[src/rtl/alu_decode_stage_if.sv]
// ============================================================================
// Module   : alu_decode_stage_if
// Brief    : Instruction-in / decoded-entry-out bus of the ALU decode stage.
// Revision : 1.0 - initial release
// ============================================================================
`default_nettype none

interface alu_decode_stage_if #(
    parameter int CNT_W = 16
);
    logic             instr_valid;
    logic             instr_ready;
    logic [31:0]      instr;
    logic             ex_ready;
    logic             ex_valid;
    logic             add_en;
    logic             sub_en;
    logic             sll_en;
    logic             slt_en;
    logic             xor_en;
    logic             sra_en;
    logic             srl_en;
    logic             or_en;
    logic             and_en;
    logic             sign_valid;
    logic             imm_valid;
    logic [31:0]      imm;
    logic [4:0]       rs1_addr;
    logic [4:0]       rs2_addr;
    logic [4:0]       rd_addr;
    logic             rd_we;
    logic             illegal_instr;
    logic [CNT_W-1:0] issue_cnt;

    // Decode-stage view.
    modport master (
        input  instr_valid, instr, ex_ready,
        output instr_ready, ex_valid,
               add_en, sub_en, sll_en, slt_en, xor_en, sra_en, srl_en, or_en, and_en,
               sign_valid, imm_valid, imm, rs1_addr, rs2_addr, rd_addr,
               rd_we, illegal_instr, issue_cnt
    );

    // Upstream-fetch / downstream-ALU view.
    modport slave (
        output instr_valid, instr, ex_ready,
        input  instr_ready, ex_valid,
               add_en, sub_en, sll_en, slt_en, xor_en, sra_en, srl_en, or_en, and_en,
               sign_valid, imm_valid, imm, rs1_addr, rs2_addr, rd_addr,
               rd_we, illegal_instr, issue_cnt
    );
endinterface

`default_nettype wire

[src/rtl/alu_decode_stage.sv]
// ============================================================================
// Module   : alu_decode_stage
// Brief    : RV32I OP / OP-IMM decode into registered one-hot ALU controls.
// Revision : 1.0 - initial release
// ============================================================================
`default_nettype none

module alu_decode_stage #(
    parameter int CNT_W = 16
) (
    input  wire                       clk,
    input  wire                       rst_n,
    input  wire                       flush,
    alu_decode_stage_if.master        bus
);

    localparam logic [6:0] c_OPC_OP     = 7'b0110011;
    localparam logic [6:0] c_OPC_OP_IMM = 7'b0010011;
    localparam logic [6:0] c_F7_BASE    = 7'b0000000;
    localparam logic [6:0] c_F7_ALT     = 7'b0100000;

    localparam int c_EN_ADD = 8;
    localparam int c_EN_SUB = 7;
    localparam int c_EN_SLL = 6;
    localparam int c_EN_SLT = 5;
    localparam int c_EN_XOR = 4;
    localparam int c_EN_SRA = 3;
    localparam int c_EN_SRL = 2;
    localparam int c_EN_OR  = 1;
    localparam int c_EN_AND = 0;

    logic [6:0]  w_opcode;
    logic [2:0]  w_f3;
    logic [6:0]  w_f7;
    logic        w_is_op;
    logic        w_is_opi;
    logic [31:0] w_imm_i;
    logic [31:0] w_imm_sh;

    logic [8:0]  w_en;
    logic        w_sign;
    logic        w_imm_valid;
    logic [31:0] w_imm;
    logic [4:0]  w_rs2;
    logic        w_legal;
    logic        w_rd_we;

    logic        w_accept;
    logic        w_consume;
    logic        w_ready;

    logic             r_ex_valid;
    logic [8:0]       r_en;
    logic             r_sign_valid;
    logic             r_imm_valid;
    logic [31:0]      r_imm;
    logic [4:0]       r_rs1;
    logic [4:0]       r_rs2;
    logic [4:0]       r_rd;
    logic             r_rd_we;
    logic             r_illegal;
    logic [CNT_W-1:0] r_issue_cnt;

    assign w_opcode = bus.instr[6:0];
    assign w_f3     = bus.instr[14:12];
    assign w_f7     = bus.instr[31:25];
    assign w_is_op  = (w_opcode == c_OPC_OP);
    assign w_is_opi = (w_opcode == c_OPC_OP_IMM);
    assign w_imm_i  = {{20{bus.instr[31]}}, bus.instr[31:20]};
    assign w_imm_sh = {27'b0, bus.instr[24:20]};

    // Enables, immediate and imm_valid stay zero unless the encoding is legal.
    always_comb begin
        w_en        = '0;
        w_sign      = 1'b0;
        w_imm_valid = 1'b0;
        w_imm       = '0;
        w_rs2       = '0;
        w_legal     = 1'b0;
        if (w_is_op) begin
            w_rs2 = bus.instr[24:20];
            case (w_f3)
                3'b000: begin
                    if (w_f7 == c_F7_BASE) begin
                        w_en[c_EN_ADD] = 1'b1;
                        w_legal        = 1'b1;
                    end else if (w_f7 == c_F7_ALT) begin
                        w_en[c_EN_SUB] = 1'b1;
                        w_legal        = 1'b1;
                    end
                end
                3'b101: begin
                    if (w_f7 == c_F7_BASE) begin
                        w_en[c_EN_SRL] = 1'b1;
                        w_legal        = 1'b1;
                    end else if (w_f7 == c_F7_ALT) begin
                        w_en[c_EN_SRA] = 1'b1;
                        w_legal        = 1'b1;
                    end
                end
                default: begin
                    if (w_f7 == c_F7_BASE) begin
                        w_legal = 1'b1;
                        case (w_f3)
                            3'b001:  w_en[c_EN_SLL] = 1'b1;
                            3'b010:  begin
                                w_en[c_EN_SLT] = 1'b1;
                                w_sign         = 1'b1;
                            end
                            3'b011:  w_en[c_EN_SLT] = 1'b1;
                            3'b100:  w_en[c_EN_XOR] = 1'b1;
                            3'b110:  w_en[c_EN_OR]  = 1'b1;
                            default: w_en[c_EN_AND] = 1'b1;
                        endcase
                    end
                end
            endcase
        end else if (w_is_opi) begin
            case (w_f3)
                3'b000: begin
                    w_en[c_EN_ADD] = 1'b1;
                    w_imm          = w_imm_i;
                    w_legal        = 1'b1;
                end
                3'b001: begin
                    if (w_f7 == c_F7_BASE) begin
                        w_en[c_EN_SLL] = 1'b1;
                        w_imm          = w_imm_sh;
                        w_legal        = 1'b1;
                    end
                end
                3'b010: begin
                    w_en[c_EN_SLT] = 1'b1;
                    w_sign         = 1'b1;
                    w_imm          = w_imm_i;
                    w_legal        = 1'b1;
                end
                // sltiu still sign-extends; the ALU compares the result unsigned.
                3'b011: begin
                    w_en[c_EN_SLT] = 1'b1;
                    w_imm          = w_imm_i;
                    w_legal        = 1'b1;
                end
                3'b100: begin
                    w_en[c_EN_XOR] = 1'b1;
                    w_imm          = w_imm_i;
                    w_legal        = 1'b1;
                end
                3'b101: begin
                    if (w_f7 == c_F7_BASE) begin
                        w_en[c_EN_SRL] = 1'b1;
                        w_imm          = w_imm_sh;
                        w_legal        = 1'b1;
                    end else if (w_f7 == c_F7_ALT) begin
                        w_en[c_EN_SRA] = 1'b1;
                        w_imm          = w_imm_sh;
                        w_legal        = 1'b1;
                    end
                end
                3'b110: begin
                    w_en[c_EN_OR] = 1'b1;
                    w_imm         = w_imm_i;
                    w_legal       = 1'b1;
                end
                default: begin
                    w_en[c_EN_AND] = 1'b1;
                    w_imm          = w_imm_i;
                    w_legal        = 1'b1;
                end
            endcase
            w_imm_valid = w_legal;
        end
    end

    assign w_rd_we   = w_legal && (bus.instr[11:7] != 5'd0);
    assign w_ready   = !flush && (!r_ex_valid || bus.ex_ready);
    assign w_accept  = bus.instr_valid && w_ready;
    assign w_consume = r_ex_valid && bus.ex_ready;

    always_ff @(posedge clk or negedge rst_n) begin
        if (!rst_n) begin
            r_ex_valid   <= 1'b0;
            r_en         <= '0;
            r_sign_valid <= 1'b0;
            r_imm_valid  <= 1'b0;
            r_imm        <= '0;
            r_rs1        <= '0;
            r_rs2        <= '0;
            r_rd         <= '0;
            r_rd_we      <= 1'b0;
            r_illegal    <= 1'b0;
            r_issue_cnt  <= '0;
        end else begin
            // A consumed legal entry counts even when a flush lands on the same edge.
            if (w_consume && !r_illegal) begin
                r_issue_cnt <= r_issue_cnt + 1'b1;
            end
            if (flush) begin
                r_ex_valid <= 1'b0;
                r_en       <= '0;
                r_rd_we    <= 1'b0;
                r_illegal  <= 1'b0;
            end else if (w_accept) begin
                r_ex_valid   <= 1'b1;
                r_en         <= w_en;
                r_sign_valid <= w_sign;
                r_imm_valid  <= w_imm_valid;
                r_imm        <= w_imm;
                r_rs1        <= bus.instr[19:15];
                r_rs2        <= w_rs2;
                r_rd         <= bus.instr[11:7];
                r_rd_we      <= w_rd_we;
                r_illegal    <= !w_legal;
            end else if (w_consume) begin
                r_ex_valid <= 1'b0;
                r_en       <= '0;
                r_rd_we    <= 1'b0;
                r_illegal  <= 1'b0;
            end
        end
    end

    assign bus.instr_ready   = w_ready;
    assign bus.ex_valid      = r_ex_valid;
    assign bus.add_en        = r_en[c_EN_ADD];
    assign bus.sub_en        = r_en[c_EN_SUB];
    assign bus.sll_en        = r_en[c_EN_SLL];
    assign bus.slt_en        = r_en[c_EN_SLT];
    assign bus.xor_en        = r_en[c_EN_XOR];
    assign bus.sra_en        = r_en[c_EN_SRA];
    assign bus.srl_en        = r_en[c_EN_SRL];
    assign bus.or_en         = r_en[c_EN_OR];
    assign bus.and_en        = r_en[c_EN_AND];
    assign bus.sign_valid    = r_sign_valid;
    assign bus.imm_valid     = r_imm_valid;
    assign bus.imm           = r_imm;
    assign bus.rs1_addr      = r_rs1;
    assign bus.rs2_addr      = r_rs2;
    assign bus.rd_addr       = r_rd;
    assign bus.rd_we         = r_rd_we;
    assign bus.illegal_instr = r_illegal;
    assign bus.issue_cnt     = r_issue_cnt;

endmodule

`default_nettype wire

[src/flat_wrapper.sv]
// flat-port wrapper written by rule: the top's interface ports become plain ports
module alu_decode_stage_flat 
#(
    parameter int CNT_W = 16
)
  (clk, rst_n, flush, bus_instr_valid, bus_instr, bus_ex_ready, bus_instr_ready, bus_ex_valid, bus_add_en, bus_sub_en, bus_sll_en, bus_slt_en, bus_xor_en, bus_sra_en, bus_srl_en, bus_or_en, bus_and_en, bus_sign_valid, bus_imm_valid, bus_imm, bus_rs1_addr, bus_rs2_addr, bus_rd_addr, bus_rd_we, bus_illegal_instr, bus_issue_cnt);
  alu_decode_stage_if #(.CNT_W(CNT_W)) bus_i ();
  input  wire clk;
  input  wire rst_n;
  input  wire flush;
  input wire logic [$bits(bus_i.instr_valid)-1:0] bus_instr_valid;
  input wire logic [$bits(bus_i.instr)-1:0] bus_instr;
  input wire logic [$bits(bus_i.ex_ready)-1:0] bus_ex_ready;
  output wire logic [$bits(bus_i.instr_ready)-1:0] bus_instr_ready;
  output wire logic [$bits(bus_i.ex_valid)-1:0] bus_ex_valid;
  output wire logic [$bits(bus_i.add_en)-1:0] bus_add_en;
  output wire logic [$bits(bus_i.sub_en)-1:0] bus_sub_en;
  output wire logic [$bits(bus_i.sll_en)-1:0] bus_sll_en;
  output wire logic [$bits(bus_i.slt_en)-1:0] bus_slt_en;
  output wire logic [$bits(bus_i.xor_en)-1:0] bus_xor_en;
  output wire logic [$bits(bus_i.sra_en)-1:0] bus_sra_en;
  output wire logic [$bits(bus_i.srl_en)-1:0] bus_srl_en;
  output wire logic [$bits(bus_i.or_en)-1:0] bus_or_en;
  output wire logic [$bits(bus_i.and_en)-1:0] bus_and_en;
  output wire logic [$bits(bus_i.sign_valid)-1:0] bus_sign_valid;
  output wire logic [$bits(bus_i.imm_valid)-1:0] bus_imm_valid;
  output wire logic [$bits(bus_i.imm)-1:0] bus_imm;
  output wire logic [$bits(bus_i.rs1_addr)-1:0] bus_rs1_addr;
  output wire logic [$bits(bus_i.rs2_addr)-1:0] bus_rs2_addr;
  output wire logic [$bits(bus_i.rd_addr)-1:0] bus_rd_addr;
  output wire logic [$bits(bus_i.rd_we)-1:0] bus_rd_we;
  output wire logic [$bits(bus_i.illegal_instr)-1:0] bus_illegal_instr;
  output wire logic [$bits(bus_i.issue_cnt)-1:0] bus_issue_cnt;
  assign bus_i.instr_valid = bus_instr_valid;
  assign bus_i.instr = bus_instr;
  assign bus_i.ex_ready = bus_ex_ready;
  assign bus_instr_ready = bus_i.instr_ready;
  assign bus_ex_valid = bus_i.ex_valid;
  assign bus_add_en = bus_i.add_en;
  assign bus_sub_en = bus_i.sub_en;
  assign bus_sll_en = bus_i.sll_en;
  assign bus_slt_en = bus_i.slt_en;
  assign bus_xor_en = bus_i.xor_en;
  assign bus_sra_en = bus_i.sra_en;
  assign bus_srl_en = bus_i.srl_en;
  assign bus_or_en = bus_i.or_en;
  assign bus_and_en = bus_i.and_en;
  assign bus_sign_valid = bus_i.sign_valid;
  assign bus_imm_valid = bus_i.imm_valid;
  assign bus_imm = bus_i.imm;
  assign bus_rs1_addr = bus_i.rs1_addr;
  assign bus_rs2_addr = bus_i.rs2_addr;
  assign bus_rd_addr = bus_i.rd_addr;
  assign bus_rd_we = bus_i.rd_we;
  assign bus_illegal_instr = bus_i.illegal_instr;
  assign bus_issue_cnt = bus_i.issue_cnt;
  alu_decode_stage #(.CNT_W(CNT_W)) u_core (.clk(clk), .rst_n(rst_n), .flush(flush), .bus(bus_i));
endmodule
[config.mk]
export PLATFORM = ihp-sg13g2
export DESIGN_NAME = alu_decode_stage_flat
export DESIGN_NICKNAME = d
export VERILOG_FILES = /design/src/rtl/alu_decode_stage_if.sv /design/src/rtl/alu_decode_stage.sv /design/src/flat_wrapper.sv
export SDC_FILE = /design/constraint.sdc
export NUM_CORES = 1
export LEC_CHECK = 0
export BUFFER_PORTS_ARGS = -buffer_cell sg13g2_buf_2
export CORE_MARGIN = 22
export CORE_UTILIZATION = 49
export DETAILED_ROUTE_END_ITERATION = 10
export PLACE_DENSITY = 0.8
export SLEW_MARGIN = 5
export SYNTH_ARGS = -nofsm -noshare
export SYNTH_HDL_FRONTEND = slang
export SYNTH_SLANG_ARGS = --single-unit
[constraint.sdc]
create_clock -name clk -period 1.2 [get_ports clk]
set_input_delay 0.12 -clock clk [delete_from_list [all_inputs] [get_ports clk]]
set_output_delay 0.12 -clock clk [all_outputs]
set_load 0.01 [all_outputs]
==> results of run 1 <==
repair_timing:
action,CTS,global route
gates resized for setup,0,11
endpoints found under the setup margin,0,29
hold endpoints to repair,27,1
setup buffers,0,5
hold buffers,23,1
worst register-to-register path, stage delays in order (launching register included):
cell	delay, ns
dfrbpq_2	0.19
nand4_1	0.17
nor4_2	0.18
and2_2	0.19
buf_1	0.09
nand3_1	0.09
xnor2_1	0.11
worst paths after layout:
kind | slack [ns] | end | startpoint
hold / removal | 0.02 | u_core.bus.imm[10] | bus_instr[30]
setup reg to reg | 0.07 | u_core.bus.issue_cnt[11] | u_core.bus.issue_cnt[2]
setup / recovery | 0.01 | u_core.r_en[0] | bus_instr[26]
min in group asynchronous | 0.04 | u_core.bus.issue_cnt[12] | rst_n
hold reg to reg | 0.29 | u_core.bus.imm[2] | u_core.bus.imm[2]
max in group asynchronous | 0.79 | u_core.r_en[2] | rst_n
cell usage after synthesis (all sizes together):
library cell,n
nor3,3
nor2b,4
and2,2
and3,1
xnor2,12
a21o,2
a22oi,7
dfrbpq,57
a21oi,3
nand3,7
or2,2
o21ai,25
nor2,4
nand2b,4
xor2,5
and4,2
buf,26
inv,17
nand4,5
or3,1
mux2,9
nand2,31
nor4,6
nand3b,2
or4,1
power by group:
part	total (mW)	switching, mW	internal (mW)
combinational	0.471	0.231	0.240
clock	1.59	0.571	1.02
sequential	2.80	0.0498	2.75
total	4.86	0.852	4.01
placed cells by master, fill, tap and decap left out, drive strengths merged:
| master | synthesis | final |
|---|---|---|
| buf | 26 | 165 |
| dfrbpq | 57 | 57 |
| nand2 | 31 | 31 |
| o21ai | 25 | 25 |
| inv | 17 | 24 |
| dlygate4sd3 | 0 | 24 |
| xnor2 | 12 | 12 |
| mux2 | 9 | 9 |
| a22oi | 7 | 7 |
| nand3 | 7 | 7 |
| nor4 | 6 | 6 |
| nand4 | 5 | 5 |
| xor2 | 5 | 5 |
| nand2b | 4 | 4 |
| nor2b | 4 | 4 |
| nor2 | 4 | 4 |
| a21oi | 3 | 3 |
| nor3 | 3 | 3 |
| nand3b | 2 | 2 |
| a21o | 2 | 2 |
| and4 | 2 | 2 |
| and2 | 2 | 2 |
| or2 | 2 | 2 |
| or4 | 1 | 1 |
| or3 | 1 | 1 |
| and3 | 1 | 1 |
sequential cells by signal, summed over array words and instances, names as in the netlist:
name / cells
u_core.bus.ex_valid: 1
u_core.bus.illegal_instr: 1
u_core.bus.imm: 12
u_core.bus.imm_valid: 1
u_core.bus.issue_cnt: 16
u_core.bus.rd_addr: 5
u_core.bus.rd_we: 1
u_core.bus.rs1_addr: 5
u_core.bus.rs2_addr: 5
u_core.bus.sign_valid: 1
u_core.r_en: 9
layer usage:
| metal | share of wire | global-route usage |
|---|---|---|
| Metal4 | 0.016 | 0 |
| Metal5 | 0 | 0 |
| Metal2 | 0.59 | 0.219 |
| Metal3 | 0.40 | 0.109 |
layout make-up:
cell class / instances / area share
Sequential cell: 57 / 0.429
Timing Repair Buffer: 172 / 0.261
Multi-Input combinational cell: 138 / 0.230
Clock buffer: 17 / 0.0601
Inverter: 17 / 0.0142
Clock inverter: 7 / 0.00585
kinds of logic (layout without fill, tap and decap cells):
kind of cell / Yosys count / count (layout) / synth area share
muxes: 9 / 9 / 0.0359
xor gates and xnor gates: 17 / 17 / 0.0543
buffers and inverters: 43 / 213 / 0.0627
AOI/OAI and AO/OA: 37 / 37 / 0.0782
DFF: 57 / 57 / 0.614
and+or+nand+nor: 75 / 75 / 0.155
through the flow:
stage | hold WS, ns | setup WS, ns | setup TNS (ns) | cell area (sq um)
after floorplan | 0.173 | 0.104 | 0 | 4550
after global placement | 0.261 | 0.0885 | 0 | 5620
after detailed placement | 0.273 | 0.0354 | 0 | 5620
after CTS | 0.00404 | 0.0115 | 0 | 6420
after global routing | 0.0104 | -0.0154 | -0.0370 | 6520
final | 0.0183 | 0.0106 | 0 | 6520
==> results.py, run 1 <==
metrics = {
    "status": {
        "outcome": "complete, but fails checks",
        "violations": "max-fanout violations",
    },
    "min_path": {
        "holdPathStages": 3,
        "hold_class": "in2reg",
    },
    "drt": {
        "wl_metal3_um": 4500,
        "routed_wl_um": 11300,
        "vias": 2227,
        "wl_metal2_um": 6660,
        "dr.pass1.iters": 4,
        "drc": 0,
        "drt-initial-drc-count": 100,
        "via_per_inst": 5.46,
        "drtAntennaViolNets": 0,
        "wl_per_cell_um": 27.8,
        "dr_wl_metal4_um": 182,
    },
    "worst_setup_path": {
        "worstPathCellList": "dlygate4sd3_1, buf_2, or4_1, nor4_2, nand2b_1, nand3_1, o21ai_1",
        "worst_path_largest_cell_delay_ns": 0.37,
        "criticalPathCategory": "in2reg",
        "critical_path_cell_count": 7,
        "endpoint_kind": "flop",
        "arrival_ns": 1.38,
        "critical_path.top_delay_family": "simple AND/OR/NAND/NOR gates",
        "worst-path-buf-inv": 2,
        "cp.required_ns": 1.39,
        "r2r_cells": 6,
        "crit_path_max_fanout": 4,
        "startpoint_type": "primary input",
        "critPathSlowestCell": "dlygate4sd3_1",
    },
    "timing": {
        "period_minus_slack_ns": 1.19,
        "drv_fanout": 1,
        "worst_pin_slew_ns": 0.289,
        "fmax_ghz": 0.841,
        "finalHoldViolations": 0,
        "fin_crit_sh": 0.991,
        "rsz0062_at_grt": "true",
        "setup_viol": 0,
        "finClkSkew_ns": 0.00365,
        "maxSlewViolCount": 0,
        "max_slew_margin": 0.885,
    },
    "finish": {
        "nets": 440,
        "layout-drive-gt1-share": 0.368,
        "seqCellArea_sq_um": 2800,
        "final_cells": 408,
        "insertedDiodeCount": 0,
        "post-route-util": 0.718,
        "nFillCells": 404,
        "area_delta_synth_final_pct": 43.4,
        "multiInputGateArea_sq_um": 1500,
    },
    "logic_synthesis": {
        "ys_warn_count": 1,
        "syn_avg_cell_area_sq_um": 19.1,
        "synth_area_sq_um": 4550,
        "syn_inst": 238,
        "ys_top_cells_by_area": "dfrbpq_1, o21ai_1, nand2_1",
        "synth_top_area_share": 0.614,
        "yosys.area.top_type": "dfrbpq_1",
        "ys_ff_latch": 57,
        "synth.net_count": 275,
        "synth_cell_types": 31,
        "yosysSeqAreaShare": 0.614,
    },
    "pwr": {
        "power_mw": 4.86,
        "vdd_drop_max_mv": 6.47,
        "p_leak_nw": 213,
        "p_per_area_nw_per_um2": 746,
    },
    "die": {
        "taps": 0,
        "io_pins": 115,
        "core-area_sq_um": 9070,
        "fp.dieH_um": 140,
        "fp.dieW_um": 140,
        "rows": 25,
        "start_util": 0.501,
        "die_area_sq_um": 19700,
    },
    "global_route": {
        "grt_pass1_wl_um": 16500,
        "grt_pass1_vias": 2268,
        "antenna_found_initial": 0,
        "grt_max_degree": 17,
        "grt_overflow": 0,
        "grt_usage": 0.0786,
    },
    "clock_network": {
        "path_clk_slew_ns": 0.03,
        "insertion_delay_ns": 0.33,
        "root_buffer": "buf_4",
        "ctsHtreeMaxLevel": 4,
        "cts_sinks": 57,
        "cts_buffers": 17,
        "clockBufferDepth": 2,
        "cts_tree": "done",
    },
    "job": {
        "cap_violations": 0,
    },
    "placement": {
        "io_buffers": 114,
        "gp_routability_congestion": 0.541,
        "hpwl_um": 8540,
        "dpl.cell_count": 355,
    },
}
No activity file was read; power rests on OpenSTA's default activity.
==> inputs of run 2 (changes only) <==
Settings changed: CORE_ASPECT_RATIO set to 1.5.
==> run 2 against run 1 <==
The run still ends with max-fanout violations unresolved. Combinational power barely moved. Register-to-register slack improved by 0.04 ns. Power fell by 0.68%. Worst setup slack improved by 0.038 ns. Hold slack got worse by 0.0087 ns. Clock-buffer cell count did not move.
==> results.py, run 2 (synthesis gave the netlist of run 1 again) <==
metrics = {
    "global_route": {
        "grt_pass1_wl_um": 16200,
        "grt_overflow": 0,
        "grt_max_degree": 17,
        "antenna_found_initial": 0,
        "grt_pass1_vias": 2216,
        "grt_usage": 0.0771,
    },
    "timing": {
        "whs_ns": 0.00960,
        "finClkSkew_ns": 0.00369,
        "rsz0062_at_grt": "true",
        "finalHoldViolations": 0,
        "finalWorstSetupSlack_ns": 0.0491,
        "drv_fanout": 1,
        "fin_crit_sh": 0.959,
        "worst_pin_slew_ns": 0.288,
        "period_minus_slack_ns": 1.15,
        "setup_viol": 0,
        "max_slew_margin": 0.885,
        "fmax_ghz": 0.869,
        "maxSlewViolCount": 0,
    },
    "worst_setup_path": {
        "worstPathCellList": "dlygate4sd3_1, buf_2, or4_1, nor3_1, nand2_1, or3_1, o21ai_1",
        "timing.rr.end": "u_core.bus.issue_cnt[4]",
        "worst_path_largest_cell_delay_ns": 0.37,
        "crit_path_max_fanout": 3,
        "cp.required_ns": 1.40,
        "r2r_cells": 5,
        "r2r-start": "u_core.bus.ex_valid",
        "r2r_setup_slack_ns": 0.11,
        "setup.worst_path.end": "u_core.r_en[7]",
        "startpoint_type": "primary input",
        "endpoint_kind": "flop",
        "critical_path.top_delay_family": "simple AND/OR/NAND/NOR gates",
        "worst-path-buf-inv": 2,
        "startpoint": "bus_instr[29]",
        "critPathSlowestCell": "dlygate4sd3_1",
        "criticalPathCategory": "in2reg",
        "critical_path_cell_count": 7,
        "arrival_ns": 1.35,
    },
    "drt": {
        "via_per_inst": 5.25,
        "drc": 0,
        "dr.pass1.iters": 4,
        "drtAntennaViolNets": 0,
        "drt-initial-drc-count": 64,
        "wl_per_cell_um": 27.2,
        "vias": 2110,
        "routed_wl_um": 10900,
    },
    "die": {
        "taps": 0,
        "fp.dieH_um": 162,
        "fp.dieW_um": 123,
        "start_util": 0.496,
        "core-area_sq_um": 9170,
        "rows": 31,
        "io_pins": 115,
        "die_area_sq_um": 19900,
    },
    "finish": {
        "insertedDiodeCount": 0,
        "nets": 434,
        "largest_reg_flops": 16,
        "layout-drive-gt1-share": 0.366,
        "area_delta_synth_final_pct": 42.6,
        "layout_commonest_cell": "buf_2",
        "layout_common_cells": "buf_2, dfrbpq_1, nand2_1, o21ai_1",
    },
    "clock_network": {
        "cts_tree": "done",
        "path_clk_slew_ns": 0.03,
        "cts_buffers": 17,
        "ctsHtreeMaxLevel": 4,
        "root_buffer": "buf_4",
        "cts_sinks": 57,
        "clockBufferDepth": 2,
        "insertion_delay_ns": 0.33,
    },
    "pwr": {
        "p_int_mw": 4.00,
        "combPwrFrac": 0.098,
        "pwr-share-seq": 0.578,
        "p_per_area_nw_per_um2": 745,
        "p_leak_nw": 226,
        "vdd_drop_max_mv": 4.20,
        "p_sw_uw": 826,
        "netSwitchingFraction": 0.171,
        "p_clk_frac": 0.325,
    },
    "placement": {
        "gp_routability_congestion": 0.557,
        "io_buffers": 114,
        "hpwl_um": 8480,
        "post-place-ws_ns": 0.0572,
    },
    "status": {
        "outcome": "complete, but fails checks",
        "violations": "max-fanout violations",
    },
    "min_path": {
        "hold_class": "in2reg",
    },
    "job": {
        "cap_violations": 0,
    },
}
[run 2: cell types whose count changed in the layout (fill, tap and decap cells not counted)]
cell      before  now
buf_1         28   21
buf_2        119  118
buf_4          1    2
buf_8         17   18
dfrbpq_1      54   57
dfrbpq_2       3    0
nor3_1         2    3
nor3_2         1    0
[run 2: final cells by class]
type                    instances  area [sq um]
fillers                       398          2690
clock inverters                 7          38.1
clock buffers                  17           392
inverters                      17          92.5
multi-input cells             138          1490
flip-flops and latches         57          2790
repair buffers                166          1680
[run 2: power by group through the flow]
stage	sequential (mW)	combinational (mW)	clock (mW)
after global placement	2.81	0.412	0
after floorplan	2.86	0.119	0
after detailed placement	2.81	0.418	0
after CTS	2.79	0.470	1.59
final	2.79	0.471	1.57
after global routing	2.80	0.514	1.68
[run 2: worst register-to-register path, delay by kind of cell (launching register included)]
kind,cells,stage delay (ns)
xor+xnor,1,0.12
buf+inv,1,0.10
simple gates,3,0.53
flops,1,0.21
[run 2: metal layers]
| layer | up-vias | track usage | routed length (um) |
|---|---|---|---|
| Metal2 | 929 | 0.211 | 6400 |
| Metal3 | 24 | 0.111 | 4420 |
| Metal4 | 0 | 0 | 124 |
| Metal1 | 1157 | - | - |
| Metal5 | - | 0 | 0 |
[run 2: per-stage QoR]
stage / area (sq um) / std cells / setup TNS [ns] / power (mW) / util
6_report: 6480 / 402 / 0 / 4.83 / 0.707
5_1_grt: 6480 / 402 / -0.00138 / 5.00 / 0.707
4_1_cts: 6440 / 401 / 0 / 4.85 / 0.702
2_1_floorplan: 4550 / 238 / 0 / 2.97 / -
3_3_place_gp: 5610 / 353 / 0 / 3.22 / 0.612
3_5_place_dp: 5610 / 353 / 0 / 3.23 / 0.612
[run 2: repair_timing]
action / CTS / global route
setup buffers: 0 / 1
resized for setup: 0 / 3
hold buffers: 24 / 0
endpoints found under the setup margin: 0 / 11
endpoints found under the hold margin: 29 / 0
[run 2: how the worst min path moves through the flow]
stage	from	end	slack, ns	depth (start not counted)
2_1_floorplan	flush	u_core.bus.ex_valid	0.17	1
3_5_place_dp	flush	u_core.bus.ex_valid	0.27	2
4_1_cts	bus_instr[9]	u_core.bus.rd_addr[2]	0.001	3
6_report	bus_instr[9]	u_core.bus.rd_addr[2]	0.01	3
3_3_place_gp	flush	u_core.bus.ex_valid	0.26	2
5_1_grt	bus_instr[12]	u_core.r_en[0]	0.007	3
==> inputs of run 3 (changes only) <==
Settings changed: CORE_MARGIN 22 to 24.
==> run 3 against run 2 <==
The run ends with max-fanout violations, negative setup slack unresolved. Worst setup slack worse by 0.049 ns. Routed wire length is 6.0% higher. Sequential power hardly changed. Critical path type unchanged. Sequential cell count stayed put. Final area is 0.11% lower. Non-clock buffer count is 1 higher. Register-to-register slack hardly changed. Clock skew hardly changed. Critical path depth is 1 higher. First-iteration DRC count grew to 3.2 times the previous value. Hold slack better by 0.00076 ns. Clock power hardly changed.
==> results.py, run 3 (synthesis gave the netlist of run 1 again) <==
metrics = {
    "die": {
        "die_area_sq_um": 21000,
        "fp.dieH_um": 166,
        "taps": 0,
        "rows": 30,
        "io_pins": 115,
        "fp.dieW_um": 127,
        "core-area_sq_um": 8870,
        "start_util": 0.512,
    },
    "finish": {
        "multiInputGateArea_sq_um": 1480,
        "post-route-util": 0.730,
        "nFillCells": 376,
        "area_delta_synth_final_pct": 42.5,
        "layout_commonest_cell": "buf_2",
        "layout_common_cells": "buf_2, dfrbpq_1, nand2_1, o21ai_1",
        "seqCellArea_sq_um": 2790,
        "nets": 435,
        "layout-drive-gt1-share": 0.370,
        "largest_reg_flops": 16,
        "insertedDiodeCount": 0,
    },
    "clock_network": {
        "root_buffer": "buf_4",
        "cts_buffers": 17,
        "path_clk_slew_ns": 0.03,
        "cts_sinks": 57,
        "clockBufferDepth": 2,
        "cts_tree": "done",
        "ctsHtreeMaxLevel": 4,
        "insertion_delay_ns": 0.33,
    },
    "drt": {
        "via_per_inst": 5.61,
        "wl_per_cell_um": 28.8,
        "dr.pass1.iters": 4,
        "drt-initial-drc-count": 204,
        "vias": 2259,
        "routed_wl_um": 11600,
        "drc": 0,
        "drtAntennaViolNets": 0,
    },
    "min_path": {
        "hold_class": "in2reg",
        "min_from": "bus_instr[30]",
    },
    "status": {
        "outcome": "complete, but fails checks",
        "violations": "max-fanout violations, negative setup slack",
    },
    "global_route": {
        "grt_usage": 0.0781,
        "grt_overflow": 0,
        "grt_pass1_vias": 2287,
        "grt_max_degree": 17,
        "grt_pass1_wl_um": 17200,
        "antenna_found_initial": 0,
    },
    "worst_setup_path": {
        "startpoint_type": "primary input",
        "critPathSlowestCell": "dlygate4sd3_1",
        "startpoint": "bus_instr[29]",
        "cp.required_ns": 1.40,
        "criticalPathCategory": "in2reg",
        "worstPathCellList": "dlygate4sd3_1, buf_2, or4_1, nor4_1, nand2b_1, nand3_1, buf_1, o21ai_1",
        "endpoint_kind": "flop",
        "r2r_setup_slack_ns": 0.10,
        "crit_path_max_fanout": 3,
        "arrival_ns": 1.40,
        "r2r-start": "u_core.bus.issue_cnt[3]",
        "worst_path_largest_cell_delay_ns": 0.36,
    },
    "placement": {
        "post-place-ws_ns": 0.0255,
        "gp_routability_congestion": 0.607,
        "hpwl_um": 8880,
        "io_buffers": 114,
    },
    "timing": {
        "period_minus_slack_ns": 1.20,
        "drv_fanout": 1,
        "maxSlewViolCount": 0,
        "finClkSkew_ns": 0.00357,
        "finalHoldViolations": 0,
        "finalWorstSetupSlack_ns": -0.000346,
        "fmax_ghz": 0.833,
        "max_slew_margin": 0.911,
        "worst_pin_slew_ns": 0.223,
        "rsz0062_at_grt": "true",
        "setup_viol": 1,
        "fin_crit_sh": 1.00,
    },
    "pwr": {
        "p_leak_nw": 207,
        "vdd_drop_max_mv": 7.67,
        "p_per_area_nw_per_um2": 748,
    },
    "job": {
        "cap_violations": 0,
    },
}
run 3: changes by cell type in the layout (fill, tap and decap cells not counted), sizes merged:
cell,change
buf,+1
run 3: stage by stage:
step / hold slack [ns] / instances / TNS, ns / power, mW / cell area, sq um
3_3_place_gp: 0.258 / 350 / 0 / 3.21 / 5600
6_report: 0.0104 / 403 / -0.000346 / 4.84 / 6480
5_1_grt: 0.0162 / 403 / -0.397 / 5.01 / 6480
3_5_place_dp: 0.259 / 350 / 0 / 3.23 / 5600
2_1_floorplan: 0.173 / 238 / 0 / 2.97 / 4550
4_1_cts: 0.00465 / 398 / 0 / 4.85 / 6420
run 3: routing by layer:
| metal | track usage | part of all wire | routed length, um |
|---|---|---|---|
| Metal2 | 0.215 | 0.58 | 6690 |
| Metal4 | 0.00367 | 0.033 | 377 |
| Metal3 | 0.106 | 0.39 | 4540 |
| Metal5 | 0 | 0 | 0 |
run 3: layout make-up:
cell class	count	area share
Clock inverter	7	0.00588
Sequential cell	57	0.431
Clock buffer	17	0.0605
Timing Repair Buffer	167	0.260
Multi-Input combinational cell	138	0.228
Inverter	17	0.0143
run 3: what timing repair did:
item | in CTS | in global routing
hold buffers | 24 | 0
endpoints found under the setup margin | 0 | 25
gates resized for setup | 0 | 6
setup buffers | 0 | 5
endpoints found under the hold margin | 29 | 0
run 3: final timing paths:
kind,to,cells past startpoint
max in group asynchronous,u_core.bus.issue_cnt[13],3
min in group asynchronous,u_core.bus.rs2_addr[1],1
worst max register to register,u_core.bus.issue_cnt[12],5
worst max-delay path,u_core.r_en[1],8
worst min register to register,u_core.bus.imm[3],2
worst min-delay path,u_core.bus.imm[10],3
run 3: worst max-delay path: cells and delay by family:
| family | cells | cell delay [ns] |
|---|---|---|
| AO/OA/AOI/OAI | 1 | 0.08 |
| buffers and inverters | 3 | 0.55 |
| AND/OR/NAND/NOR | 4 | 0.66 |
run 3: power by group:
group / total [mW] / switching (mW) / internal, mW
clock: 1.58 / 0.560 / 1.02
sequential: 2.80 / 0.0535 / 2.74
combinational: 0.466 / 0.229 / 0.237
